$ cat config.mk
export PLATFORM = asap7
export DESIGN_NAME = lvg_sequencer
export DESIGN_NICKNAME = d
export VERILOG_FILES = /design/src/rtl/lvg_sequencer.sv
export SDC_FILE = /design/constraint.sdc
export NUM_CORES = 1
export LEC_CHECK = 0
export BUFFER_PORTS_ARGS = -buffer_cell BUFx2_ASAP7_75t_R
export CAP_MARGIN = 10
export CELL_PAD_IN_SITES_DETAIL_PLACEMENT = 1
export CELL_PAD_IN_SITES_GLOBAL_PLACEMENT = 2
export CORE_MARGIN = 1.2
export CORE_UTILIZATION = 25
export CORNER = TC
export DETAILED_ROUTE_END_ITERATION = 8
export PLACE_DENSITY_LB_ADDON = 0.12
export SKIP_LAST_GASP = 1
export SYNTH_ARGS = -nofsm -noshare
export SYNTH_HDL_FRONTEND = slang
export SYNTH_SLANG_ARGS = --single-unit
$ cat constraint.sdc
# times in ps, capacitances in fF
create_clock -name clk -period 855 [get_ports clk]
set_input_delay 171 -clock clk [delete_from_list [all_inputs] [get_ports clk]]
set_output_delay 171 -clock clk [all_outputs]
set_load 1 [all_outputs]
$ cat src/rtl/lvg_sequencer.sv
// Command sequencer for the lvg matrix unit: takes one matrix-op command, steps lvg.instr
// through load-L, load-R and a timed mul-class opcode, then streams the 4x4 result back row by row.
module lvg_sequencer #(
  parameter int MUL_CYCLES = 14,
  parameter int ACT_CYCLES = 15,
  parameter int SETTLE     = 2
) (
  input  logic         clk,
  input  logic         rst,
  input  logic         cmd_valid,
  output logic         cmd_ready,
  input  logic [1:0]   cmd_op,
  output logic         lvg_rst,
  output logic [7:0]   instr,
  input  logic [511:0] lvg_b,
  output logic         res_valid,
  input  logic         res_ready,
  output logic [127:0] res_data,
  output logic [1:0]   res_row,
  output logic         res_last,
  output logic         busy
);

  localparam int CW = $clog2(ACT_CYCLES + 1);

  typedef enum logic [2:0] {
    ST_IDLE,
    ST_LOAD_L,
    ST_LOAD_R,
    ST_EXEC,
    ST_SETTLE,
    ST_DRAIN
  } state_t;

  state_t         state_q, state_d;
  logic [CW-1:0]  cnt_q, cnt_d;
  logic [1:0]     op_q, op_d;
  logic [7:0]     instr_q, instr_d;
  logic [1:0]     row_q, row_d;
  logic [511:0]   cap_q, cap_d;
  logic           lvg_rst_q;
  logic [CW-1:0]  hold_last;
  logic           accept;
  logic [127:0]   cap_rows [4];

  // Activation ops (op[1] set) need one extra cycle for lvg to finish.
  assign hold_last = op_q[1] ? CW'(ACT_CYCLES - 1) : CW'(MUL_CYCLES - 1);
  assign accept    = cmd_valid && cmd_ready;

  always_comb begin
    state_d = state_q;
    cnt_d   = cnt_q;
    op_d    = op_q;
    row_d   = row_q;
    cap_d   = cap_q;
    case (state_q)
      ST_IDLE: begin
        if (accept) begin
          op_d    = cmd_op;
          state_d = ST_LOAD_L;
        end
      end
      ST_LOAD_L: state_d = ST_LOAD_R;
      ST_LOAD_R: begin
        cnt_d   = '0;
        state_d = ST_EXEC;
      end
      ST_EXEC: begin
        if (cnt_q == hold_last) begin
          cnt_d   = '0;
          state_d = ST_SETTLE;
        end else begin
          cnt_d = cnt_q + 1'b1;
        end
      end
      ST_SETTLE: begin
        if (cnt_q == CW'(SETTLE - 1)) begin
          cap_d   = lvg_b;
          cnt_d   = '0;
          row_d   = '0;
          state_d = ST_DRAIN;
        end else begin
          cnt_d = cnt_q + 1'b1;
        end
      end
      ST_DRAIN: begin
        if (res_ready) begin
          if (row_q == 2'd3) begin
            row_d   = '0;
            state_d = ST_IDLE;
          end else begin
            row_d = row_q + 1'b1;
          end
        end
      end
      default: state_d = ST_IDLE;
    endcase
  end

  // instr is registered alongside the state, so it is derived from the next state.
  always_comb begin
    instr_d = 8'd0;
    case (state_d)
      ST_LOAD_L: instr_d = 8'd1;
      ST_LOAD_R: instr_d = 8'd2;
      ST_EXEC:   instr_d = 8'd5 + {6'd0, op_d};
      default:   instr_d = 8'd0;
    endcase
  end

  always_ff @(posedge clk) begin
    if (!rst) begin
      state_q   <= ST_IDLE;
      cnt_q     <= '0;
      op_q      <= '0;
      instr_q   <= '0;
      row_q     <= '0;
      cap_q     <= '0;
      lvg_rst_q <= 1'b1;
    end else begin
      state_q   <= state_d;
      cnt_q     <= cnt_d;
      op_q      <= op_d;
      instr_q   <= instr_d;
      row_q     <= row_d;
      cap_q     <= cap_d;
      lvg_rst_q <= 1'b0;
    end
  end

  genvar gi;
  generate
    for (gi = 0; gi < 4; gi++) begin : g_rows
      assign cap_rows[gi] = cap_q[gi*128 +: 128];
    end
  endgenerate

  assign cmd_ready = (state_q == ST_IDLE) && !lvg_rst_q;
  assign lvg_rst   = lvg_rst_q;
  assign instr     = instr_q;
  assign res_valid = (state_q == ST_DRAIN);
  assign res_row   = row_q;
  assign res_data  = cap_rows[row_q];
  assign res_last  = (state_q == ST_DRAIN) && (row_q == 2'd3);
  assign busy      = (state_q != ST_IDLE);

endmodule
# ---- Word-level counts from Yosys, hierarchy flattened
# Index checks and enable logic that the tools add are counted.
dict set report totals {
  register_bits 532
  latch_bits 0
  ramBits 0
  romBits 0
  output_inout_bits 143
  wordCells 56
  memories 0
}
dict set report op_classes {
  add_sub_neg 3
  mul 0
  n_div 0
  order_cmp 1
  eq_ne 13
  shifts 0
  mux 21
  n_bitwise 1
  reduce_logical 10
}
# cell count
set op_table {}
lappend op_table {{binary-select mux 128 bit (select 2 bit)} 1}
lappend op_table {{two-way mux 128 bit} 2}
lappend op_table {{case mux 4 bit (3 select lines)} 2}
lappend op_table {{case mux 3 bit (6 select lines)} 1}
lappend op_table {{two-way mux 3 bit} 5}
lappend op_table {{== test 3 x 2 -> 1 bit, second input constant} 4}
lappend op_table {{two-way mux 2 bit} 6}
lappend op_table {{two-way mux 4 bit} 2}
lappend op_table {{== test 3 x 1 -> 1 bit, second input constant} 2}
lappend op_table {{== test 3 bit, second input constant} 2}
lappend op_table {{nonzero test 3 bit} 2}
lappend op_table {{adder 3 x 2 -> 4 bit, first input constant} 1}
lappend op_table {{adder 4 x 1 -> 4 bit, second input constant} 1}
lappend op_table {{== test 4 x 1 -> 1 bit, second input constant} 1}
lappend op_table {{== test 4 bit} 1}
lappend op_table {{case mux 2 bit (2 select lines)} 1}
lappend op_table {{greater-or-equal comparator 3 bit, second input constant} 1}
lappend op_table {{logical AND 1 bit} 3}
lappend op_table {{logical NOT 3 bit} 1}
lappend op_table {{inverter 2 -> 3 bit} 1}
lappend op_table {{AND reduction 3 bit} 1}
lappend op_table {{adder 2 x 1 -> 2 bit, second input constant} 1}
lappend op_table {{== test 2 bit, second input constant} 1}
lappend op_table {{!= test 2 x 1 -> 1 bit, second input constant} 1}
lappend op_table {{other kinds (5)} 5}

# ---- Logic depth before layout (Yosys ltp)
# Gate-level depths: netlist of run 1.
dict set report logic_depth {
  ltp_word 7
  mapped_depth 9
  depth_no_buf 6
}

# ---- Least setup slack after synthesis of run 1
# Ideal clock, no wire load.
dict set report synth_timing {
  path_kind {reg-to-output}
  from {reg row_q[0], in the netlist res_row[0]}
  to {out res_data[121]}
  arrival_ps 232.0
  required_ps 684.0
  path_slack_ps 452.0
  path_stages_with_launch 8
  n_path_buf 4
  cell_sequence {DFFHQNx1 -> BUFx2 -> BUFx2 -> BUFx2 -> BUFx2 -> NOR2x1 -> AO21x1 -> AO21x1}
}
dict set report synth_between {
  elab_chain_len 4
}
# element line_no
set synth_lines {}
lappend synth_lines {{start, declared} 39} ;# logic [1:0] row_q, row_d;
lappend synth_lines {{start signal, assigned} 125} ;# row_q <= row_d;
lappend synth_lines {{inverter 2 -> 3 bit (not written as such)} 143} ;# assign res_data = cap_rows[row_q];
lappend synth_lines {{binary-select mux 128 bit (select 2 bit)} 143}
lappend synth_lines {{two-way mux 128 bit (not written as such) (2 in a row)} 143}
lappend synth_lines {{end, declared} 18} ;# output logic [127:0] res_data,
# Every way passes these cells. The select of a mux whose other input is x is not followed.

# ---- Worst setup path in the final report of run 1
dict set report layout_timing {
  from {reg row_q[1], in the netlist res_row[1]}
  to {out res_data[120]}
}
# The elaborated chain is that of the path after synthesis.

==> run summary, run 1 <==
====================================================================================
Post-detailed-placement cell area .....................................    401.1 um2
DRT iter0 DRCs ........................................................          375
M4 wire length ........................................................      1122 um
FP Rows ...............................................................          140
Post-route standard cell area excluding fillers .......................    415.6 um2
Endpoint with the worst hold slack ....................................   cap_q[270]
Final count of negative-setup-slack endpoints .........................            0
Share of the yosys chip area belonging to registers ...................       42.42%
Effective utilization at floorplan ....................................       25.26%
Post-detailed-route count of antenna-violating nets ...................            0
M2 routed wirelength after detailed routing ...........................      4671 um
Critical path, cell by cell ........................................... INVx3 -> BUFx10 -> OA211x2 -> AO21x1 -> BUFx2
Pre-antenna DRT Iters .................................................            4
Sequential group share of total power .................................        51.8%
Sw Share ..............................................................       21.77%
Antenna Diode Count ...................................................            0
Post-synth top cells .................................................. OA211x2 (645), DFFHQNx1 (528), NAND2x1 (392)
Crit Path Category ....................................................      reg2out
Main area contributors after synthesis ................................ DFFHQNx1 (42%), OA211x2 (21%), NAND2x1 (9.4%)
Yosys warning total ...................................................            1
Cell count after synthesis ............................................         2815
Clock tree buffer depth ...............................................            3
HPWL Detailed .........................................................      8543 um
Critical path data arrival time .......................................       538 ps
Largest net degree at the start of global routing .....................          151
Reg2Reg Setup Slack ...................................................       374 ps
Measured slew at the worst slew-check pin .............................     344.9 ps
Top Usage Layer GRT ...................................................           M2
Failing checks ........................................................   slew limit
Destination of the worst register-to-register timing path .............    cap_q[87]
Port Buffer Count .....................................................          656
Unique cell type count in the Yosys netlist ...........................           33
Total track usage .....................................................       8.465%
Sum Neg Setup Slack ...................................................         0 ps
Share of the core filled with cells in the final layout ...............       28.92%
Number of nets at the end of the flow .................................         3797
Routed wire per std cell ..............................................     3.296 um
Top cell type by total area after synthesis ...........................     DFFHQNx1
Clock group share of total power ......................................        43.9%
Drt total wl ..........................................................     12050 um
Final hold violation count ............................................            0
RSZ-0062 raised after global routing ..................................        false
Maximum net fanout on the critical path ...............................           54
Overflow left after global routing ....................................            0
Height of the die .....................................................     40.50 um
Setup repair bufs after CTS ...........................................            0
First-pass GRT wire length ............................................     17120 um
Number of CTS-inserted buffers ........................................           35
Layout cell share with drive strength beyond 1 ........................       50.88%
Number of global-route vias before repair .............................        26060
Clock tree from TritonCTS .............................................        built
Power after layout ....................................................     1.422 mW
Comb power frac .......................................................         4.3%
Cell area after synthesis .............................................    363.0 um2
M3 track demand over resource .........................................       14.99%
Worst ir drop on vdd ..................................................     1.899 mV
Most frequently used cell type in the post-synthesis netlist ..........      OA211x2
Cell total after placement ............................................         3593
RD Place Congestion ...................................................       0.5513
Final critical-path share of the clock period .........................       82.89%
Number of max-cap violations ..........................................            0
Routed wire length on M3 ..............................................      5022 um
Internal power of the cells ...........................................     1.112 mW
Area share of the largest cell type after synthesis ...................       42.42%
Sinks on the clock net ................................................          528
Total number of vias ..................................................        27100
Worst-case setup margin in the final layout ...........................     146.3 ps
Buf+Inv Stages, Crit Path .............................................            3
P&R area growth vs syn ................................................       14.50%
Power dissipated by switching net loads ...............................    0.3095 mW
Post-Place Setup Slack ................................................     260.1 ps
Worst-Skew Late Latency ...............................................        96 ps
Kind of path behind the tightest hold check ...........................      reg2reg
Worst slew margin relative to its limit ...............................      -7.788%
Global routing M4 resource utilization ................................       3.949%
Post-synthesis async set-or-reset flop share ..........................           0%
Result of the run ..................................................... finished, violations left
Post-Syn Area per Cell ................................................   0.1289 um2
Fmax ..................................................................     1411 MHz
Filler Cells Inserted .................................................         7756
Floorplan core area ...................................................     1437 um2
Die Width .............................................................     40.50 um
DR vias/cell ..........................................................        7.413
CP startpoint kind ....................................................         flop
Power density relative to cell area ...................................  3421 nW/um2
M2 capacity usage during global routing ...............................       17.85%
Ports .................................................................          661
Final hold slack ......................................................     83.51 ps
Final count of pins violating max slew ................................           30
Post-CTS Resized ......................................................            0
Clock period minus worst slack ........................................     708.7 ps
Cell class contributing the biggest share of worst-path delay ......... buffers and inverters
Non-filler cells in the finished layout ...............................         3655
CTS Root Buffer Type ..................................................        BUFx8
Crit path capture type ................................................  output port
Slowest-stage cell, CP ................................................     DFFHQNx3
Total Die Area ........................................................     1640 um2
Worst Hold Depth ......................................................            2
Number of buffers inserted for hold repair after clock tree synthesis .            0
Number of synthesized register bits ...................................          528
Critical register-to-register path startpoint .........................   state_q[2]
CP max stage delay ....................................................       128 ps
Worst clock skew ......................................................     9.116 ps
CTS clock-pin slew for the worst setup and hold paths .................        16 ps
Depth of the worst register-to-register path ..........................            5
DRC violations left ...................................................            0
LEAKAGE ...............................................................     445.0 nW
Top_reg_cell synth ....................................................     DFFHQNx1
Data required time at the worst endpoint ..............................       684 ps
Worst Min Path Start ..................................................   cap_q[270]
H-tree depth reported by CTS ..........................................            2
====================================================================================
==> power by group through the flow <==
stage	registers (mW)	clock network [mW]	logic, mW
detailed placement	0.760	0	0.0625
CTS	0.736	0.637	0.0628
global route	0.734	0.658	0.0654
finish	0.736	0.624	0.0617
floorplan	0.760	0	0.0174
global placement	0.760	0	0.0624
==> worst reg2reg max path, stage by stage, from the launching register on <==
cell	delay [ps]
DFFHQNx1	83
INVx3	26
NAND2x2	19
OR4x2	100
BUFx6f	71
OA211x2	170
==> sequential cells by signal, summed over array words and instances, names as in the netlist <==
register and count:
cap_q 512, res_row 2, op_q 2, instr 4
cnt_q 4, lvg_rst 1, state_q 3
==> layer usage <==
layer	share of wire, %	up-vias
M1	-	10460
M2	39	14790
M3	42	1307
M4	9.3	526
M5	10	12
M6	0.0083	0
M7	0	-
==> worst max path at each step <==
stage	start	to	slack, ps	cells past startpoint
after global routing	res_row[1]	res_data[119]	101	5
final	res_row[1]	res_data[120]	146	5
after detailed placement	res_row[1]	res_data[82]	260	5
after floorplan	res_row[0]	res_data[121]	452	7
after CTS	res_row[1]	res_data[82]	145	5
after global placement	res_row[1]	res_data[79]	267	5
==> cells in the final DEF, fill, tap and decap left out, types with 3 or more instances in the layout <==
cell      instances
BUFx2           660
OA211x2         645
DFFHQNx1        526
NAND2x1         392
INVx1           273
AO21x1          266
OR2x2           259
NOR2x1          133
BUFx16f          32
BUFx3            21
BUFx6f           11
BUFx4f           10
AND3x1            9
BUFx10            8
OR3x1             7
OA21x2            6
BUFx8             6
AND2x2            5
INVx3             5
TIELOx1           4
AND4x1            3
==> cell type report <==
class	instances	area [um2]	area share, %
clock buffers	58	14.13	3.400
repair buffers	691	51.98	12.51
well taps	351	10.24	2.463
tie cells	4	0.1750	0.04210
flip-flops and latches	528	154.0	37.06
multi-input cells	1743	172.6	41.52
inverters	276	12.15	2.922
clock inverters	4	0.3353	0.08069
==> kinds of logic after synthesis <==
| kind of cell | after synthesis | synth area share, % |
|---|---|---|
| compound gates | 923 | 27.56 |
| simple gates | 817 | 19.85 |
| buf+inv | 543 | 10.03 |
| flops | 528 | 42.42 |
| xor+xnor | 3 | 0.1326 |
| other cells | 1 | 0.01205 |
No activity file was read; power rests on OpenSTA's default activity.
==> run 2: changes to the inputs <==
==> constraint.sdc (replaced) <==
# times in ps, capacitances in fF
create_clock -name clk -period 690 [get_ports clk]
set_input_delay 138 -clock clk [delete_from_list [all_inputs] [get_ports clk]]
set_output_delay 138 -clock clk [all_outputs]
set_load 1 [all_outputs]
==> run summary, run 2 (synthesized netlist as in run 1, its figures left out) <==
====================================================================================
Sequential group share of total power .................................        51.6%   was 51.8%
Post-detailed-route count of antenna-violating nets ...................            0   unchanged
FF+latch area .........................................................    154.0 um2   unchanged
Flip-flop count of the largest register after layout ..................          512   unchanged
CP max stage delay ....................................................        83 ps   was 128 ps
Drt total wl ..........................................................     12230 um   was 12050 um
Routed wire per std cell ..............................................     3.340 um   was 3.296 um
Post-CTS Resized ......................................................            0   unchanged
Sw Share ..............................................................       21.69%   was 21.77%
Floorplan core area ...................................................     1437 um2   unchanged
Critical path data arrival time .......................................       474 ps   was 538 ps
Clock tree from TritonCTS .............................................        built   unchanged
Total number of vias ..................................................        27170   was 27100
Worst-case setup margin in the final layout ...........................     77.96 ps   was 146.3 ps
Clock period minus worst slack ........................................     612.0 ps
HPWL Detailed .........................................................      8667 um   was 8543 um
DRC violations left ...................................................            0   unchanged
Die Width .............................................................     40.50 um   unchanged
Comb power frac .......................................................         4.4%   was 4.3%
Worst ir drop on vdd ..................................................     2.756 mV   was 1.899 mV
Number of global-route vias before repair .............................        26450   was 26060
Crit path capture type ................................................  output port   unchanged
LEAKAGE ...............................................................     448.5 nW   was 445.0 nW
Number of nets at the end of the flow .................................         3806   was 3797
Failing checks ........................................................   slew limit   unchanged
Ports .................................................................          661   unchanged
Sinks on the clock net ................................................          528   unchanged
Data required time at the worst endpoint ..............................       552 ps   was 684 ps
CTS Root Buffer Type ..................................................        BUFx8   unchanged
Critical path startpoint ..............................................   res_row[1]   unchanged
Cell class contributing the biggest share of worst-path delay ......... buffers and inverters   unchanged
Post-route standard cell area excluding fillers .......................    416.8 um2   was 415.6 um2
Kind of path behind the tightest hold check ...........................       in2reg   was reg2reg
Maximum net fanout on the critical path ...............................           47   was 54
Height of the die .....................................................     40.50 um   unchanged
Critical path, cell by cell ........................................... INVx3 -> BUFx3 -> OA211x2 -> AO21x1 -> BUFx2   was INVx3 -> BUFx10 -> OA211x2 -> AO21x1 -> BUFx2
Final hold slack ......................................................     71.69 ps   was 83.51 ps
Fmax ..................................................................     1634 MHz
Result of the run ..................................................... finished, violations left   unchanged
Post-detailed-placement cell area .....................................    401.9 um2   was 401.1 um2
Buf+Inv Stages, Crit Path .............................................            3   unchanged
Power density relative to cell area ...................................  4235 nW/um2   was 3421 nW/um2
Final hold violation count ............................................            0   unchanged
Reg with most FFs .....................................................        cap_q   unchanged
Multi-input gate area .................................................    172.6 um2   unchanged
Filler Cells Inserted .................................................         7741   was 7756
Worst-Skew Late Latency ...............................................        95 ps   was 96 ps
Final critical-path share of the clock period .........................       88.70%
Pre-antenna DRT Iters .................................................            4   unchanged
Worst slew margin relative to its limit ...............................      -10.44%   was -7.788%
DR vias/cell ..........................................................        7.421   was 7.413
Crit Path Category ....................................................      reg2out   unchanged
Worst Min Path Start ..................................................   lvg_b[430]   was cap_q[270]
CP startpoint kind ....................................................         flop   unchanged
H-tree depth reported by CTS ..........................................            2   unchanged
Sum Neg Setup Slack ...................................................         0 ps   unchanged
Final count of pins violating max slew ................................           38   was 30
Post-Place Setup Slack ................................................     195.8 ps   was 260.1 ps
Antenna Diode Count ...................................................            0   unchanged
Worst clock skew ......................................................     8.454 ps   was 9.116 ps
First-pass GRT wire length ............................................     17460 um   was 17120 um
Measured slew at the worst slew-check pin .............................     353.4 ps   was 344.9 ps
Largest net degree at the start of global routing .....................          144   was 151
RSZ-0062 raised after global routing ..................................        false   unchanged
Overflow left after global routing ....................................            0   unchanged
Internal power of the cells ...........................................     1.382 mW   was 1.112 mW
Number of CTS-inserted buffers ........................................           35   unchanged
P&R area growth vs syn ................................................       14.84%   was 14.50%
Layout cell share with drive strength beyond 1 ........................       50.97%   was 50.88%
FP Rows ...............................................................          140   unchanged
CTS clock-pin slew for the worst setup and hold paths .................        17 ps   was 16 ps
Number of buffers inserted for hold repair after clock tree synthesis .            0   unchanged
Top library cells by usage in the layout, fill and taps aside ......... BUFx2 (662), OA211x2 (645), DFFHQNx1 (526)   was BUFx2 (660), OA211x2 (645), DFFHQNx1 (526)
Clock tree buffer depth ...............................................            3   unchanged
DRT iter0 DRCs ........................................................          517   was 375
Effective utilization at floorplan ....................................       25.26%   unchanged
Setup repair bufs after CTS ...........................................            0   unchanged
Power dissipated by switching net loads ...............................    0.3829 mW   was 0.3095 mW
Port Buffer Count .....................................................          656   unchanged
Critical register-to-register path startpoint .........................   state_q[2]   unchanged
Final count of negative-setup-slack endpoints .........................            0   unchanged
Total track usage .....................................................       8.637%   was 8.465%
Most common cell after layout, fill and taps aside ....................        BUFx2   unchanged
Slowest-stage cell, CP ................................................      OA211x2   was DFFHQNx3
RD Place Congestion ...................................................       0.5585   was 0.5513
Power after layout ....................................................     1.765 mW   was 1.422 mW
Total Die Area ........................................................     1640 um2   unchanged
Number of max-cap violations ..........................................            0   unchanged
Clock group share of total power ......................................        44.0%   was 43.9%
====================================================================================
[run 2: changes by cell type in the layout (fill, tap and decap cells not counted), sizes merged]
| cell | change |
|---|---|
| INV | +1 |
| BUF | +5 |
[run 2: power by group through the flow]
stage,Combinational [mW],Clock [mW],Sequential (mW)
floorplan,0.0214,0,0.941
global placement,0.0790,0,0.941
detailed placement,0.0790,0,0.941
CTS,0.0794,0.795,0.912
global route,0.0825,0.822,0.909
finish,0.0777,0.776,0.912
[run 2: worst paths after layout]
check / depth (start not counted) / to / slack [ps]
setup reg to reg: 5 / cap_q[56] / 207
hold reg to reg: 2 / cap_q[373] / 83
setup / recovery: 5 / res_data[124] / 78
hold / removal: 2 / cap_q[430] / 72
[run 2: area by class of cell]
type                    count  area share (%)
clock inverters             5         0.09794
repair buffers            700           12.77
flip-flops and latches    528           36.95
tie cells                   4         0.04197
multi-input cells        1743           41.40
well taps                 351           2.455
inverters                 276           2.914
clock buffers              54           3.368
[run 2: layer usage]
layer,GRT usage [%],vias up,wire length [um]
M5,4.719,6,1105
M7,0,-,0
M4,3.933,512,1121
M6,0,0,0
M1,-,10470,-
M2,18.47,14870,4804
M3,15.63,1311,5194
[run 2: per-stage QoR]
step	cells	utilization, %
after floorplan	2818	-
after global placement	3601	27.97
after detailed placement	3601	27.97
after CTS	3660	28.98
after global routing	3661	29.01
final	3661	29.01
[run 2: worst register-to-register path, delay by kind of cell (launching register included)]
kind	cells	stage delay, ps
AOI/OAI and AO/OA	1	173
buffers and inverters	2	95
DFF	1	82
and+or+nand+nor	2	123
==> run 3: changes to the inputs <==
--- a/config.mk
+++ b/config.mk
@@ -9,9 +9,10 @@
 export CAP_MARGIN = 10
 export CELL_PAD_IN_SITES_DETAIL_PLACEMENT = 1
 export CELL_PAD_IN_SITES_GLOBAL_PLACEMENT = 2
-export CORE_MARGIN = 1.2
+export CORE_MARGIN = 1
 export CORE_UTILIZATION = 25
 export CORNER = TC
+export CTS_CLUSTER_SIZE = 12
 export DETAILED_ROUTE_END_ITERATION = 8
 export PLACE_DENSITY_LB_ADDON = 0.12
 export SKIP_LAST_GASP = 1
==> run summary, run 3 (synthesized netlist as in run 1, its figures left out) <==
============================================================================
Clock period minus worst slack ................................     653.2 ps   was 612.0 ps
Effective utilization at floorplan ............................       25.22%   was 25.26%
Largest net degree at the start of global routing .............          127   was 144
Sum Neg Setup Slack ...........................................         0 ps   unchanged
Number of nets at the end of the flow .........................         3826   was 3806
Number of CTS-inserted buffers ................................           49   was 35
Final count of negative-setup-slack endpoints .................            0   unchanged
Overflow left after global routing ............................            0   unchanged
Antenna Diode Count ...........................................            0   unchanged
Sequential group share of total power .........................        49.0%   was 51.6%
Worst clock skew ..............................................     9.768 ps   was 8.454 ps
M4 wire length ................................................      1169 um   was 1121 um
Sw Share ......................................................       21.54%   was 21.69%
Floorplan core area ...........................................     1439 um2   was 1437 um2
Cell total after placement ....................................         3606   was 3601
Critical path, cell by cell ................................... INVx5 -> BUFx24 -> BUFx6f -> OA211x2 -> AO21x1 -> BUFx2   was INVx3 -> BUFx3 -> OA211x2 -> AO21x1 -> BUFx2
Reg with most FFs .............................................        cap_q   unchanged
Clock tree buffer depth .......................................            3   unchanged
Data required time at the worst endpoint ......................       552 ps   about the same
Total track usage .............................................       8.907%   was 8.637%
Most common cell after layout, fill and taps aside ............        BUFx2   unchanged
Clock group share of total power ..............................        46.9%   was 44.0%
Die Width .....................................................     40.10 um   was 40.50 um
Drt total wl ..................................................     12380 um   was 12230 um
Final count of pins violating max slew ........................            0   was 38
Height of the die .............................................     40.10 um   was 40.50 um
Port Buffer Count .............................................          656   unchanged
Number of global-route vias before repair .....................        26720   was 26450
Pre-antenna DRT Iters .........................................            4   unchanged
Top library cells by usage in the layout, fill and taps aside . BUFx2 (675), OA211x2 (645), DFFHQNx1 (526)   was BUFx2 (662), OA211x2 (645), DFFHQNx1 (526)
Critical path data arrival time ...............................       515 ps   was 474 ps
FP Rows .......................................................          140   unchanged
Worst slew margin relative to its limit .......................       31.69%   was -10.44%
CTS Root Buffer Type ..........................................        BUFx8   unchanged
P&R area growth vs syn ........................................       15.71%   was 14.84%
HPWL Detailed .................................................      8908 um   was 8667 um
Power density relative to cell area ...........................  4454 nW/um2   was 4235 nW/um2
CP max stage delay ............................................        96 ps   was 83 ps
DRT iter0 DRCs ................................................          491   was 517
Crit path capture type ........................................  output port   unchanged
Instance count on the critical path ...........................            6   was 5
Worst ir drop on vdd ..........................................     2.552 mV   was 2.756 mV
Layout cell share with drive strength beyond 1 ................       51.25%   was 50.97%
Worst Hold Depth ..............................................            2   unchanged
Filler Cells Inserted .........................................         7750   was 7741
M2 routed wirelength after detailed routing ...................      4786 um   was 4804 um
Number of max-cap violations ..................................            0   unchanged
Depth of the worst register-to-register path ..................            6   was 5
Flip-flop count of the largest register after layout ..........          512   unchanged
RSZ-0062 raised after global routing ..........................        false   unchanged
RD Place Congestion ...........................................       0.5655   was 0.5585
Post-detailed-route count of antenna-violating nets ...........            0   unchanged
Worst-Skew Late Latency .......................................       104 ps   was 95 ps
Ports .........................................................          661   unchanged
CTS clock-pin slew for the worst setup and hold paths .........        13 ps   was 17 ps
Total Die Area ................................................     1608 um2   was 1640 um2
Crit Path Category ............................................      reg2out   unchanged
Internal power of the cells ...................................     1.467 mW   was 1.382 mW
Final critical-path share of the clock period .................       94.66%   was 88.70%
Fmax ..........................................................     1531 MHz   was 1634 MHz
Final hold violation count ....................................            0   unchanged
Kind of path behind the tightest hold check ...................       in2reg   unchanged
Routed wire length on M3 ......................................      5208 um   was 5194 um
Power dissipated by switching net loads .......................    0.4030 mW   was 0.3829 mW
Buf+Inv Stages, Crit Path .....................................            4   was 3
Routed wire per std cell ......................................     3.363 um   was 3.340 um
First-pass GRT wire length ....................................     17510 um   was 17460 um
H-tree depth reported by CTS ..................................            2   unchanged
LEAKAGE .......................................................     453.2 nW   was 448.5 nW
Slowest-stage cell, CP ........................................     DFFHQNx3   was OA211x2
Comb power frac ...............................................         4.1%   was 4.4%
CP startpoint kind ............................................         flop   unchanged
DR vias/cell ..................................................        7.486   was 7.421
Maximum net fanout on the critical path .......................           48   was 47
Cell class contributing the biggest share of worst-path delay . buffers and inverters   unchanged
Non-filler cells in the finished layout .......................         3680   was 3661
Result of the run .............................................    completed   was finished, violations left
Sinks on the clock net ........................................          528   unchanged
Measured slew at the worst slew-check pin .....................     218.6 ps   was 353.4 ps
DRC violations left ...........................................            0   unchanged
Clock tree from TritonCTS .....................................        built   unchanged
Total number of vias ..........................................        27550   was 27170
============================================================================
==> run 3: what timing repair did <==
item,in CTS,in global routing
setup buffers,0,1
endpoints found under the hold margin,0,0
hold buffers,0,0
pin swaps,0,0
gates cloned,0,0
endpoints found under the setup margin,34,38
resized for setup,1,1
==> run 3: metal layers <==
metal  share of wire [%]  global-route usage (%)
M4                   9.4                   4.027
M6                     0                       0
M3                    42                   16.00
M2                    39                   18.87
M7                     0                       0
M5                   9.8                   5.343
==> run 3: path summary, 6_finish.rpt <==
path / from / endpoint / slack, ps
max: res_row[1] / res_data[114] / 37
min: lvg_b[501] / cap_q[501] / 65
max reg2reg: state_q[2] / cap_q[145] / 256
min reg2reg: cap_q[348] / cap_q[348] / 83
==> run 3: power by group through the flow <==
| stage | sequential (mW) | clock [mW] | combinational (mW) |
|---|---|---|---|
| 6_report | 0.917 | 0.877 | 0.0775 |
| 5_1_grt | 0.915 | 0.928 | 0.0823 |
| 4_1_cts | 0.917 | 0.895 | 0.0788 |
| 3_5_place_dp | 0.941 | 0 | 0.0784 |
| 3_3_place_gp | 0.941 | 0 | 0.0783 |
| 2_1_floorplan | 0.941 | 0 | 0.0214 |
==> run 3: cell type report <==
cell class / instances / area [um2] / share of cell area, %
repair buffers: 706 / 53.58 / 12.76
clock inverters: 1 / 0.1458 / 0.03472
clock buffers: 71 / 17.09 / 4.069
multi-input cells: 1743 / 172.6 / 41.09
tie cells: 4 / 0.1750 / 0.04166
flip-flops and latches: 528 / 154.0 / 36.67
well taps: 351 / 10.24 / 2.437
inverters: 276 / 12.17 / 2.899
==> run 3: stage by stage <==
step                hold slack, ps  area, um2  utilization [%]  total power [mW]  setup slack [ps]
finish                       64.51      420.0            29.19             1.871             36.82
global route                 53.38      420.0            29.19             1.925             12.38
CTS                          50.30      419.4            29.14             1.891             9.008
detailed placement           83.33      402.1            27.95             1.020             103.9
global placement             83.01      402.1            27.95             1.020             109.1
floorplan                    81.53      363.1                -            0.9626             320.0
